**src/rtl/t05_histogram.sv**
```systemverilog
// t05_histogram: byte-stream character histogram kept in external SRAM.
// Each accepted byte triggers a read-modify-write of its count word
// (saturating increment). The EOF byte ends the pass and raises hist_fin.
// Optional macro T05_HIST_CLEAR_EN: zero all 256 count words after reset
// and at the start of every new pass, before accepting input.
//
// Ports:
//   clk, rst                  clock, async active-high reset
//   en_state[3:0]             controller state, active when 4'b0001
//   in_valid, in_char[7:0]    input byte stream
//   in_ready                  byte accepted when in_valid && in_ready
//   sram_req, WriteorRead     one-cycle request pulse, 1 = write
//   sram_addr[7:0]            count-word address (character code)
//   sram_wdata, sram_rdata    count words
//   SRAM_finished             SRAM transaction complete
//   total                     characters counted in this pass
//   hist_fin                  pass complete
module t05_histogram #(
    parameter int          COUNT_W  = 32,
    parameter logic [7:0]  EOF_CHAR = 8'h1A
) (
    input  logic               clk,
    input  logic               rst,
    input  logic [3:0]         en_state,
    input  logic               in_valid,
    input  logic [7:0]         in_char,
    output logic               in_ready,
    input  logic [COUNT_W-1:0] sram_rdata,
    input  logic               SRAM_finished,
    output logic               sram_req,
    output logic               WriteorRead,
    output logic [7:0]         sram_addr,
    output logic [COUNT_W-1:0] sram_wdata,
    output logic [COUNT_W-1:0] total,
    output logic               hist_fin
);

    localparam logic [3:0] ACTIVE = 4'b0001;

    localparam logic [2:0] IDLE   = 3'd0;
    localparam logic [2:0] READ   = 3'd1;
    localparam logic [2:0] WAIT_R = 3'd2;
    localparam logic [2:0] WRITE  = 3'd3;
    localparam logic [2:0] WAIT_W = 3'd4;
    localparam logic [2:0] DONE   = 3'd5;
`ifdef T05_HIST_CLEAR_EN
    localparam logic [2:0] CLEAR      = 3'd6;
    localparam logic [2:0] CLEAR_WAIT = 3'd7;
    localparam logic [2:0] START      = CLEAR;
`else
    localparam logic [2:0] START      = IDLE;
`endif

    localparam logic [COUNT_W-1:0] CNT_MAX = {COUNT_W{1'b1}};
    localparam logic [COUNT_W-1:0] CNT_ONE = {{(COUNT_W-1){1'b0}}, 1'b1};

    logic [2:0] state;
    logic       active;
    logic       accept;
    logic       is_req;
    logic       is_wr;

    assign active = (en_state == ACTIVE);

    // Outputs decoded from state are gated by rst so they drop
    // immediately, even when the reset state itself would drive them.
    assign in_ready = !rst && (state == IDLE) && active;
    assign accept   = in_valid && in_ready;
    assign hist_fin = !rst && (state == DONE);

`ifdef T05_HIST_CLEAR_EN
    assign is_req = (state == READ) || (state == WRITE) ||
                    (state == CLEAR);
    assign is_wr  = (state == WRITE) || (state == CLEAR);
`else
    assign is_req = (state == READ) || (state == WRITE);
    assign is_wr  = (state == WRITE);
`endif

    assign sram_req    = !rst && is_req;
    assign WriteorRead = !rst && is_wr;

    always_ff @(posedge clk or posedge rst) begin
        if (rst) begin
            state      <= START;
            sram_addr  <= '0;
            sram_wdata <= '0;
            total      <= '0;
        end else begin
            unique case (state)
                IDLE: begin
                    if (accept) begin
                        if (in_char == EOF_CHAR) begin
                            state <= DONE;
                        end else begin
                            sram_addr <= in_char;
                            state     <= READ;
                        end
                    end
                end
                READ: state <= WAIT_R;
                WAIT_R: begin
                    if (SRAM_finished) begin
                        sram_wdata <= (sram_rdata == CNT_MAX) ?
                                      CNT_MAX : sram_rdata + CNT_ONE;
                        state      <= WRITE;
                    end
                end
                WRITE: state <= WAIT_W;
                WAIT_W: begin
                    if (SRAM_finished) begin
                        if (total != CNT_MAX)
                            total <= total + CNT_ONE;
                        state <= IDLE;
                    end
                end
                DONE: begin
                    if (!active) begin
                        total <= '0;
`ifdef T05_HIST_CLEAR_EN
                        sram_addr  <= '0;
                        sram_wdata <= '0;
                        state      <= CLEAR;
`else
                        state <= IDLE;
`endif
                    end
                end
`ifdef T05_HIST_CLEAR_EN
                CLEAR: state <= CLEAR_WAIT;
                CLEAR_WAIT: begin
                    if (SRAM_finished) begin
                        if (sram_addr == 8'hFF) begin
                            state <= IDLE;
                        end else begin
                            sram_addr <= sram_addr + 8'd1;
                            state     <= CLEAR;
                        end
                    end
                end
`endif
                default: state <= IDLE;
            endcase
        end
    end

endmodule
```
**config.mk**
```make
export PLATFORM = asap7
export DESIGN_NAME = t05_histogram
export DESIGN_NICKNAME = d
export VERILOG_FILES = /design/src/rtl/t05_histogram.sv
export SDC_FILE = /design/constraint.sdc
export NUM_CORES = 1
export LEC_CHECK = 0
export ABC_AREA = 1
export BUFFER_PORTS_ARGS = -buffer_cell BUFx2_ASAP7_75t_R
export CORE_MARGIN = 1.5
export CORE_UTILIZATION = 45
export CORNER = TC
export DETAILED_ROUTE_END_ITERATION = 8
export PLACE_DENSITY = 0.68
export SYNTH_ARGS = -nofsm -noshare
export SYNTH_HDL_FRONTEND = slang
export SYNTH_SLANG_ARGS = --single-unit
```
**constraint.sdc**
```tcl
# times in ps, capacitances in fF
create_clock -name clk -period 940 [get_ports clk]
set_clock_uncertainty 5 [all_clocks]
set_input_delay 0 -clock clk [delete_from_list [all_inputs] [get_ports clk]]
set_output_delay 0 -clock clk [all_outputs]
set_load 0.5 [all_outputs]
```
**Word level (Yosys, flattened, before mapping)**

Cells that the tools add are included.

- Add/subtract/negate cells: 2
- Equality and inequality tests: 14
- Mux-type cells: 11
- Bitwise operators: 1
- Reductions and logical operators: 14

Operators by type and width:

| operator | number |
|---|---|
| two-way mux 32 bit | 4 |
| adder 32 x 1 -> 32 bit, second input constant | 2 |
| case mux 32 bit (2 select lines) | 1 |
| equality test 32 bit, second input constant | 1 |
| inequality test 32 bit, second input constant | 1 |
| case mux 3 bit (6 select lines) | 1 |
| two-way mux 3 bit | 5 |
| inequality test 2 bit, second input constant | 5 |
| equality test 8 x 5 -> 1 bit, second input constant | 1 |
| AND reduction 4 bit | 2 |
| equality test 3 x 2 -> 1 bit, second input constant | 2 |
| equality test 3 bit, second input constant | 2 |
| logical AND 1 bit | 6 |
| equality test 4 x 1 -> 1 bit, second input constant | 1 |
| equality test 3 x 1 -> 1 bit, second input constant | 1 |
| zero test 3 bit | 1 |
| AND reduction 3 bit | 1 |
| AND reduction 2 bit | 1 |
| nonzero test 2 bit | 1 |
| zero test 1 bit | 1 |
| logical OR 1 bit | 1 |
| inverter 1 bit | 1 |

- Bits in registers: 75
- Input port bits: 48
- Output and inout port bits: 76
- Word-level logic and storage cells: 46

**Depth between registers and ports, before layout**

Gate-level depths: netlist of the first run.

- Word-level depth: 6
- Gate-level depth with buffers: 10

**Worst setup path after synthesis of the first run**

Ideal clock, no wire load.

- Kind: input port to flip-flop
- Start point: input rst
- End point: register sram_addr[2]
- Arrival: 395.4 ps
- Setup slack: 515.0 ps
- Stages on the path: 5
- Path buffers: 1
- Cells stage by stage: INVx1 -> AND4x1 -> NAND2x2 -> BUFx3 -> OAI21x1

- Word-level cells in the longest chain between the ends: 5

Ends and longest elaborated chain:

| element | line | text |
|---|---|---|
| from (decl) | 23 | `input logic rst,` |
| zero test 1 bit (no line) | - |  |
| logical AND 1 bit (2 in series) | 67 | `assign in_ready = !rst && (state == IDLE) && active;` |
| logical AND 1 bit | 68 | `assign accept = in_valid && in_ready;` |
| AND reduction 3 bit (no line) | - |  |
| to (signal assigned) | 96 | `sram_addr <= in_char;` |
| to (decl) | 32 | `output logic [7:0] sram_addr,` |

Every way passes these cells.
A chain may end at the register's enable or synchronous reset.

**Worst setup path after layout of the first run**

- Start point: register state[2]
- End point: register sram_wdata[0]

- Word-level cells in the longest chain between the ends: 2

Ends and longest elaborated chain:

| element | line | text |
|---|---|---|
| from (decl) | 57 | `logic [2:0] state;` |
| from (signal assigned) | 85 | `state <= START;` |
| from (signal assigned) | 94 | `state <= DONE;` |
| from (signal assigned) | 97 | `state <= READ;` |
| equality test 3 x 2 -> 1 bit | 90 | `unique case (state)` |
| AND reduction 2 bit (no line) | - |  |
| to (signal assigned) | 104 | `sram_wdata <= (sram_rdata == CNT_MAX) ?` |
| to (decl) | 33 | `output logic [COUNT_W-1:0] sram_wdata,` |

Every way passes these cells.

==> results of run 1 <==
## worst max path at each step
stage,cells after the start,endpoint,slack (ps),from
final,8,sram_wdata[0]$_DFFE_PP0P_,508,state[2]$_DFFE_PP0P_
after CTS,8,sram_wdata[2]$_DFFE_PP0P_,509,state[2]$_DFFE_PP0P_
after global routing,8,sram_wdata[0]$_DFFE_PP0P_,490,state[2]$_DFFE_PP0P_
after global placement,7,sram_wdata[6]$_DFFE_PP0P_,529,state[2]$_DFFE_PP0P_
after floorplan,5,sram_addr[2]$_DFFE_PP0P_,515,rst
after detailed placement,7,sram_wdata[1]$_DFFE_PP0P_,526,state[2]$_DFFE_PP0P_
## synth_stat cells (3+ instances only)
cell type	number	area, um2
NAND3x1	10	1.60
NAND2x1	122	10.7
BUFx12f	3	0.787
NAND2x2	38	5.54
NOR2x2	9	1.31
BUFx4f	3	0.350
INVx2	21	1.22
NOR3x1	14	2.25
NOR2x1	131	11.5
XNOR2x2	9	1.44
AND2x2	23	2.01
INVx1	92	4.02
AND4x1	4	0.408
AND3x1	15	1.31
OAI21x1	57	6.65
BUFx2	5	0.365
BUFx6f	6	0.875
XOR2x2	26	4.17
BUFx3	3	0.262
AOI21x1	50	5.83
OR3x1	5	0.437
AO21x1	11	0.962
DFFASRHQNx1	75	28.4
## layout by cell type, fill, tap and decap left out, drive strengths merged, types with 24 or more instances in the layout
cell       synthesis  routed
BUF               20     278
NAND2            160     160
NOR2             140     140
INV              114     117
DFFASRHQN         75      75
TIEHI              1      75
OAI21             57      57
AOI21             50      50
XOR2              26      26
AND2              24      24
## through the flow
stage / worst slack (ps) / std cells / util / power, W
detailed placement: 526 / 1024 / 0.527 / 0.000307
finish: 508 / 1178 / 0.586 / 0.000388
CTS: 509 / 1178 / 0.586 / 0.000391
global placement: 529 / 1024 / 0.527 / 0.000306
global route: 490 / 1178 / 0.586 / 0.000407
floorplan: 515 / 813 / - / 0.000270
## cell families (layout without fill, tap and decap cells)
family | Yosys count | after routing | synth area share
DFF | 75 | 75 | 0.305
buffers and inverters | 134 | 395 | 0.0856
other | 1 | 75 | 0.000469
AOI/OAI and AO/OA | 120 | 120 | 0.147
and+or+nand+nor | 374 | 374 | 0.402
xor gates and xnor gates | 35 | 35 | 0.0601
## cell type report
type                            count  area, um2  area share
Timing Repair Buffer              265       19.4       0.164
Clock buffer                       13       1.57      0.0133
Multi-Input combinational cell    529       56.9       0.481
Inverter                          114       5.37      0.0454
Tap cell                          104       3.03      0.0257
Sequential cell                    75       28.4       0.241
Clock inverter                      3      0.219     0.00185
Tie cell                           75       3.28      0.0278
## layer usage
layer  vias up  track usage  share of wire
M1        2843            -              -
M4          89       0.0212          0.064
M3         298        0.189           0.54
M6           0            0              0
M7           -            0              0
M5           2       0.0248          0.036
M2        3763        0.171           0.36
## worst min-delay path, delay by kind of cell
family	cells	cell delay, ps
buf+inv	3	118
## registers in the layout, indices dropped and copies added (netlist names)
signal,cells
state,3
sram_addr,8
total,32
sram_wdata,32
## where the power goes
group	total (W)	switching [W]	leakage [nW]	internal, W
Sequential	0.000131	0.0000140	12.4	0.000117
Combinational	0.000190	0.000110	73.9	0.0000801
Clock	0.0000667	0.0000348	2.23	0.0000319
Total	0.000388	0.000159	88.5	0.000229
## what timing repair did
item | 4_1_cts | 5_1_grt
hold buffers | 138 | 0
endpoints found under the hold margin | 42 | 0
setup endpoints to repair | 0 | 0
==> reports/qor.yml, run 1 <==
grt:
  grt_max_degree: 79
  grt-ovfl-total: 0
  grt_first_pass_wirelength_um: 3330
  grt_pass1_vias: 6883
  track_usage: 0.0844
route:
  vias: 6995
  avgRoutedWirePerCell_um: 1.72
  wl_um: 2030
  drtIter0Drc: 62
  drt_pass1_iterations: 3
  drtAntennaViolNets: 0
  m2_length_um: 732
  dr_wl_m3_um: 1090
  wl_m4_um: 129
  drc_errors: 0
  vias_per_cell: 5.94
worst_setup_path:
  worst-path-buf-inv: 3
  cp_slowest_stage_delay_ps: 98
  crit_top_cell: "AOI21x1"
  path_max_fanout: 33
  crit_path_start_kind: "register"
  cp_top_family: "buffers and inverters"
  slowest_stage: "DFFASRHQNx1"
  ff2ff_path_depth: 8
  worstReg2RegEnd: "sram_wdata[0]$_DFFE_PP0P_"
  criticalPathCategory: "reg2reg"
  path_cells: "NAND2x2 -> NOR2x1 -> AND2x4 -> INVx2 -> AOI21x1 -> BUFx3 -> AOI21x1 -> BUFx2"
  end_kind: "register"
  rrSetupSlack_ps: 508
  r2r_start: "state[2]$_DFFE_PP0P_"
  required_ps: 983
  crit_arrival_ps: 475
logic_synthesis:
  synthFlopType: "DFFASRHQNx1"
  yosys_warnings: 1
  syn_avg_cell_area_um2: 0.126
  synth-seq-cells: 75
  syn_inst: 739
  synthArstFlopShare: 1.00
  ys_seq_area_frac: 0.305
  synth_area_um2: 93.3
  yosysUniqueCellTypes: 30
sta:
  rsz0062_at_grt: "false"
  tns_ps: 0
  slew_headroom: 0.274
  finalMaxSlewViolations: 0
  whs_ps: 1.06
  period_needed_ps: 432
  post-route-period-util: 0.460
  fmax_mhz: 2310
  tightest_slew_ps: 232
  finalHoldViolCount: 0
  setup_violations: 0
place:
  port_buffers: 123
  place.gp.congestion: 0.565
  placed_cell_area_um2: 106
  dp.final_hpwl_um: 1540
floorplan:
  die_h_um: 17.4
  core_area_um2: 202
  die_w_um: 17.4
  std_cell_rows: 52
  die_area_um2: 303
  pin_count: 124
  start_util: 0.463
job:
  drv_cap: 0
clock_tree:
  cts_sinks: 75
  cts_buffers: 9
  cts_buffer_depth: 2
  path_clk_slew_ps: 26
  htree_levels: 3
  root_buffer: "BUFx4"
  cts_resized: 0
  clk_latency_ps: 65
  cts_tree: "done"
  post-cts-setup-buffer-count: 0
final_layout:
  num_antenna_cells: 0
  fill_cells: 1143
  final_layout_size_suffix_gt1_frac: 0.385
  area.growth.synth_to_final_pct: 26.6
  finish.instance_area_um2: 118
  nets: 1117
power:
  power_density_mw_per_mm2: 3280
  peakVddDrop_mv: 1.11
  p_leak_nw: 88.5
worst_hold_path:
  min_path_type: "in2async"
run_status:
  status: "finished, final reports clean"
Note: power is estimated with default switching activity, not from simulation.
==> inputs of run 2 (changes only) <==
--- a/config.mk
+++ b/config.mk
@@ -5,13 +5,13 @@
 export SDC_FILE = /design/constraint.sdc
 export NUM_CORES = 1
 export LEC_CHECK = 0
-export ABC_AREA = 1
+export ABC_AREA = 0
 export BUFFER_PORTS_ARGS = -buffer_cell BUFx2_ASAP7_75t_R
 export CORE_MARGIN = 1.5
 export CORE_UTILIZATION = 45
 export CORNER = TC
 export DETAILED_ROUTE_END_ITERATION = 8
-export PLACE_DENSITY = 0.68
+export PLACE_DENSITY = 0.69
 export SYNTH_ARGS = -nofsm -noshare
 export SYNTH_HDL_FRONTEND = slang
 export SYNTH_SLANG_ARGS = --single-unit
==> constraint.sdc (replaced) <==
# times in ps, capacitances in fF
create_clock -name clk -period 440 [get_ports clk]
set_clock_uncertainty 5 [all_clocks]
set_input_delay 0 -clock clk [delete_from_list [all_inputs] [get_ports clk]]
set_output_delay 0 -clock clk [all_outputs]
set_load 0.5 [all_outputs]
==> reports/qor.yml, run 2 <==
floorplan:
  die_area_um2: 239  # -21%
  die_h_um: 15.5  # -11%
  core_area_um2: 151  # -25%
  pin_count: 124  # unchanged
  start_util: 0.463  # about the same
  std_cell_rows: 45  # -13%
  die_w_um: 15.5  # -11%
route:
  vias_per_cell: 6.75  # +14%
  avgRoutedWirePerCell_um: 1.89  # +9.5%
  wl_um: 1740  # -14%
  vias: 6235  # -11%
  drtAntennaViolNets: 0  # unchanged
  drt_pass1_iterations: 3  # unchanged
  drc_errors: 0  # unchanged
  drtIter0Drc: 150  # +140%
grt:
  grt-ovfl-total: 0  # unchanged
  grt_first_pass_wirelength_um: 2810  # -16%
  grt.busiest_layer: "M2"
  m4_usage: 0.0274  # +0.00619
  grt_max_degree: 62  # -22%
  grt_util_m2: 0.191  # +0.0200
  track_usage: 0.0884  # +0.00406
  grt_pass1_vias: 5785  # -16%
  m3_usage: 0.181  # -0.00834
final_layout:
  layout_commonest_cell: "BUFx2"
  final_layout_size_suffix_gt1_frac: 0.429  # +0.0447
  fill_cells: 771  # -33%
  num_antenna_cells: 0  # unchanged
  final_cell_mix: "235 x BUFx2, 87 x INVx1, 75 x DFFASRHQNx1, 75 x TIEHIx1, 44 x AO21x1"
  area.growth.synth_to_final_pct: 33.6
  regArea_um2: 28.4  # unchanged
  multiInputGateArea_um2: 35.6  # -37%
  nets: 878  # -21%
  reg_top3: "sram_wdata: 32 flops, total: 32 flops, sram_addr: 8 flops"
place:
  dp.final_hpwl_um: 1250  # -19%
  port_buffers: 123  # unchanged
  place.gp.congestion: 0.533  # -5.6%
logic_synthesis:
  synth.top_cell.area_share: 0.407  # +0.102
  syn_inst: 528  # -29%
  synthMostInstantiatedCell: "INVx1"
  yosysUniqueCellTypes: 31  # +3.3%
  synth_compound_area_frac: 0.208  # +0.0614
  synth_common_cells: "88 x INVx1, 75 x DFFASRHQNx1, 44 x AO21x1"
  synth_xor_xnor_area_share: 0.0620  # +0.00182
  yosys_warnings: 1  # unchanged
  synth-seq-cells: 75  # unchanged
  ys_seq_area_frac: 0.407  # +0.102
  synth_area_leader_cell: "DFFASRHQNx1"
  synthSimpleGateAreaFrac: 0.238  # -0.164
  synthAdderAreaFrac: 0  # unchanged
  synthFlopType: "DFFASRHQNx1"
  syn_avg_cell_area_um2: 0.132  # +4.8%
  synth_area_um2: 69.9  # -25%
  synth.area.top_cells: "DFFASRHQNx1 41%, OA21x2 5.5%, AO21x1 5.5%"
  synthArstFlopShare: 1.00  # unchanged
  synth_comb_area_leader: "simple AND/OR/NAND/NOR gates"
clock_tree:
  path_clk_slew_ps: 23  # -3 ps
  htree_levels: 3  # unchanged
  cts_sinks: 75  # unchanged
  cts_hold_buf: 110  # -20%
  post-cts-setup-buffer-count: 0  # unchanged
  clk_latency_ps: 64  # about the same
  cts_resized: 0  # unchanged
  cts_tree: "done"
  cts_buffer_depth: 2  # unchanged
  root_buffer: "BUFx4"
  cts_buffers: 9  # unchanged
sta:
  tns_ps: 0  # unchanged
  rsz0062_at_grt: "false"
  finalMaxSlewViolations: 0  # unchanged
  post-route-period-util: 0.913  # +0.454
  fmax_mhz: 2490  # +7.5%
  slew_headroom: 0.419  # +0.146
  finalHoldViolCount: 0  # unchanged
  period_needed_ps: 402  # -30.2 ps
  setup_violations: 0  # unchanged
  tightest_slew_ps: 186  # -46.6 ps
worst_setup_path:
  crit_arrival_ps: 441  # -34 ps
  end_kind: "register"
  crit_path_start_kind: "register"
  cp_slowest_stage_delay_ps: 79  # -19 ps
  path_max_fanout: 10  # -70%
  required_ps: 479  # -504 ps
  path_cells: "OR5x1 -> BUFx3 -> OR4x2 -> OR4x1 -> OR3x1 -> OR3x1 -> OAI21x1"
  cp_top_family: "simple AND/OR/NAND/NOR gates"
  crit_top_cell: "OR3x1"
  criticalPathCategory: "reg2reg"
  slowest_stage: "DFFASRHQNx1"
  worst-path-buf-inv: 1  # -2
power:
  power_density_mw_per_mm2: 9520  # +190%
  peakVddDrop_mv: 2.61  # +140%
  p_leak_nw: 73.2  # -17%
  power.total_w: 0.000889  # +130%
job:
  drv_cap: 0  # unchanged
run_status:
  status: "finished, final reports clean"
worst_hold_path:
  min_path_type: "in2reg"
[run 2: metrics by stage]
step	hold slack [ps]	instances	setup slack, ps	area (um2)	utilization
after floorplan	-7.78	602	15.2	73.1	-
after global placement	15.1	798	44.7	83.5	0.553
after detailed placement	15.4	798	40.4	83.5	0.553
after CTS	0.392	923	41.4	93.3	0.618
after global routing	0.233	924	31.6	93.3	0.619
final	4.65	924	38.2	93.3	0.619
[run 2: routing by layer]
| metal | wire length, um | up-vias | share of wire |
|---|---|---|---|
| M6 | 0 | 0 | 0 |
| M5 | 80 | 0 | 0.046 |
| M1 | - | 2341 | - |
| M2 | 616 | 3353 | 0.35 |
| M3 | 858 | 457 | 0.49 |
| M7 | 0 | - | 0 |
| M4 | 187 | 84 | 0.11 |
[run 2: cells by family (layout without fill, tap and decap cells)]
logic type | Yosys count | count (layout)
DFF | 75 | 75
buffers and inverters | 113 | 345
xor gates and xnor gates | 27 | 27
other | 1 | 75
AOI/OAI and AO/OA | 137 | 137
and+or+nand+nor | 175 | 175
[run 2: cell type report]
cell class | instances | area share
clock inverters | 1 | 0.000781
clock buffers | 14 | 0.0181
multi-input cells | 339 | 0.381
well taps | 90 | 0.0281
flip-flops and latches | 75 | 0.305
repair buffers | 242 | 0.191
inverters | 88 | 0.0414
tie cells | 75 | 0.0351
[run 2: path summary, 6_finish.rpt]
path	from	endpoint	slack [ps]	depth (start not counted)
min reg2reg	sram_wdata[30]$_DFFE_PP0P_	sram_wdata[30]$_DFFE_PP0P_	51	1
max in group asynchronous	rst	sram_wdata[6]$_DFFE_PP0P_	345	6
max reg2reg	total[3]$_DFFE_PP0P_	total[29]$_DFFE_PP0P_	38	7
min	sram_rdata[24]	sram_wdata[24]$_DFFE_PP0P_	5	4
max	total[3]$_DFFE_PP0P_	total[29]$_DFFE_PP0P_	38	7
min in group asynchronous	rst	sram_wdata[12]$_DFFE_PP0P_	14	6
[run 2: power breakdown]
part / switching (W) / internal, W / total (W)
clock network: 0.0000666 / 0.0000700 / 0.000137
registers: 0.0000601 / 0.000294 / 0.000354
logic: 0.000178 / 0.000219 / 0.000398
total: 0.000305 / 0.000584 / 0.000889
[run 2: worst reg2reg max path, stage by stage (launching register included)]
cell         delay [ps]
DFFASRHQNx1          79
OR5x1                58
BUFx3                30
OR4x2                61
OR4x1                65
OR3x1                42
OR3x1                34
OAI21x1               9
==> inputs of run 3 (changes only) <==
==> constraint.sdc (replaced) <==
# times in ps, capacitances in fF
create_clock -name clk -period 405 [get_ports clk]
set_clock_uncertainty 5 [all_clocks]
set_input_delay 81 -clock clk [delete_from_list [all_inputs] [get_ports clk]]
set_output_delay 81 -clock clk [all_outputs]
set_load 0.5 [all_outputs]
==> reports/qor.yml, run 3 (synthesis gave the netlist of run 2 again) <==
worst_setup_path:
  end_kind: "register"
  crit_path_start_kind: "register"
  cp_top_family: "simple AND/OR/NAND/NOR gates"
  required_ps: 447  # -31 ps
  criticalPathCategory: "reg2reg"
  path_max_fanout: 16  # +6
  slowest_stage: "DFFASRHQNx1"
  crit_arrival_ps: 415  # -25 ps
  cp_slowest_stage_delay_ps: 79  # about the same
  worst-path-buf-inv: 1  # unchanged
  path_cells: "OR5x1 -> OR3x1 -> OR4x1 -> NAND2x1 -> BUFx3 -> AO21x1 -> AO32x1"
run_status:
  status: "finished, final reports clean"
sta:
  tns_ps: 0  # unchanged
  period_needed_ps: 373  # -28.8 ps
  whs_ps: 14.5  # +9.85 ps
  slew_headroom: 0.327  # -0.0925
  post-route-period-util: 0.921  # +0.00773
  rsz0062_at_grt: "false"
  finalMaxSlewViolations: 0  # unchanged
  setup_violations: 0  # unchanged
  tightest_slew_ps: 215  # +29.6 ps
  fmax_mhz: 2680  # +7.7%
  finalHoldViolCount: 0  # unchanged
clock_tree:
  post-cts-setup-buffer-count: 0  # unchanged
  cts_buffer_depth: 2  # unchanged
  htree_levels: 3  # unchanged
  cts_resized: 0  # unchanged
  cts_buffers: 9  # unchanged
  root_buffer: "BUFx4"
  clk_latency_ps: 65  # about the same
  path_clk_slew_ps: 23  # about the same
  cts_tree: "done"
  cts_hold_buf: 0  # -100%
  cts_sinks: 75  # unchanged
floorplan:
  die_area_um2: 239  # unchanged
  core_area_um2: 151  # unchanged
  die_w_um: 15.5  # unchanged
  start_util: 0.463  # unchanged
  pin_count: 124  # unchanged
  std_cell_rows: 45  # unchanged
  die_h_um: 15.5  # unchanged
grt:
  grt_pass1_vias: 5330  # -7.9%
  track_usage: 0.0821  # -0.00635
  grt_max_degree: 72  # +16%
  grt_first_pass_wirelength_um: 2600  # -7.5%
  grt-ovfl-total: 0  # unchanged
final_layout:
  fin_cells: 824  # -11%
  reg_top3: "sram_wdata: 32 flops, total: 32 flops, sram_addr: 8 flops"
  num_antenna_cells: 0  # unchanged
  area.growth.synth_to_final_pct: 23.4
  nets: 778  # -11%
  fill_cells: 851  # +10%
  layout_commonest_cell: "BUFx2"
  final_layout_size_suffix_gt1_frac: 0.351  # -0.0778
  final_cell_mix: "125 x BUFx2, 87 x INVx1, 75 x DFFASRHQNx1, 75 x TIEHIx1, 44 x AO21x1"
power:
  p_comb_frac: 0.429  # -0.019
  switching_share: 0.343  # about the same
  p_seq_frac: 0.403  # +0.004
  p_leak_nw: 67.1  # -8.3%
  p_clk_frac: 0.167  # +0.013
  peakVddDrop_mv: 2.15  # -18%
  power_density_mw_per_mm2: 10900  # +15%
  power.internal_w: 0.000619  # +6.0%
  p_sw_w: 0.000323  # +6.0%
route:
  drtIter0Drc: 106  # -29%
  wl_um: 1640  # -5.7%
  avgRoutedWirePerCell_um: 1.99  # +5.7%
  drt_pass1_iterations: 4  # +1
  vias_per_cell: 6.91  # +2.4%
  drtAntennaViolNets: 0  # unchanged
  drc_errors: 0  # unchanged
  vias: 5693  # -8.7%
worst_hold_path:
  min_path_type: "in2async"
job:
  drv_cap: 0  # unchanged
place:
  dp.final_hpwl_um: 1280  # +2.9%
  place.gp.congestion: 0.528  # -0.92%
  port_buffers: 123  # unchanged
  dpl.cell_count: 809  # +1.4%
## run 3: changes by cell type in the layout (fill, tap and decap cells not counted)
cell,delta
BUFx6f,-1
INVx3,-1
BUFx8,-3
BUFx3,+12
BUFx10,+3
BUFx2,-110
## run 3: final timing paths
| check | cells after the start | startpoint | to | slack (ps) |
|---|---|---|---|---|
| min in group clk | 2 | sram_rdata[0] | sram_wdata[0]$_DFFE_PP0P_ | 31 |
| worst min register to register | 1 | sram_wdata[3]$_DFFE_PP0P_ | sram_wdata[3]$_DFFE_PP0P_ | 53 |
| max in group asynchronous | 3 | rst | total[26]$_DFFE_PP0P_ | 252 |
| worst max register to register | 7 | total[3]$_DFFE_PP0P_ | total[13]$_DFFE_PP0P_ | 32 |
| worst max-delay path | 7 | total[3]$_DFFE_PP0P_ | total[13]$_DFFE_PP0P_ | 32 |
| worst min-delay path | 2 | rst | state[1]$_DFFE_PP0P_ | 15 |
## run 3: through the flow
step	power, W	worst slack (ps)	instance area, um2	util
finish	0.000942	32.0	86.2	0.571
global placement	0.000788	24.2	84.4	0.559
global route	0.000979	23.3	86.2	0.571
floorplan	0.000658	23.6	73.1	-
detailed placement	0.000794	19.1	84.4	0.559
CTS	0.000947	33.2	86.2	0.571
## run 3: final cells by class
class	instances	area, um2	area share
clock buffer	15	1.85	0.0215
inverter	88	3.86	0.0448
multi-input combinational	339	35.6	0.412
sequential	75	28.4	0.330
tap	90	2.62	0.0304
tie	75	3.28	0.0380
timing repair buffer	142	10.6	0.123
## run 3: layer usage
metal / share of wire / vias to the layer above / routed length, um / track usage
M7: 0 / - / 0 / 0
M6: 0 / 0 / 0 / 0
M5: 0.047 / 0 / 77 / 0.0306
M4: 0.085 / 76 / 140 / 0.0258
M3: 0.49 / 347 / 805 / 0.166
M2: 0.38 / 3129 / 619 / 0.178
M1: - / 2141 / - / -
## run 3: power by group through the flow
stage | clock network [W] | logic [W] | registers (W)
final | 0.000158 | 0.000404 | 0.000380
after global routing | 0.000165 | 0.000429 | 0.000385
after CTS | 0.000159 | 0.000409 | 0.000380
after detailed placement | 0 | 0.000408 | 0.000386
after global placement | 0 | 0.000403 | 0.000385
after floorplan | 0 | 0.000286 | 0.000372
## run 3: worst register-to-register path: stages (launching register included)
cell and delay (ps):
DFFASRHQNx1 79, OR5x1 70, OR3x1 43, OR4x1 50, NAND2x1 22, BUFx3 39, AO21x1 26, AO32x1 25
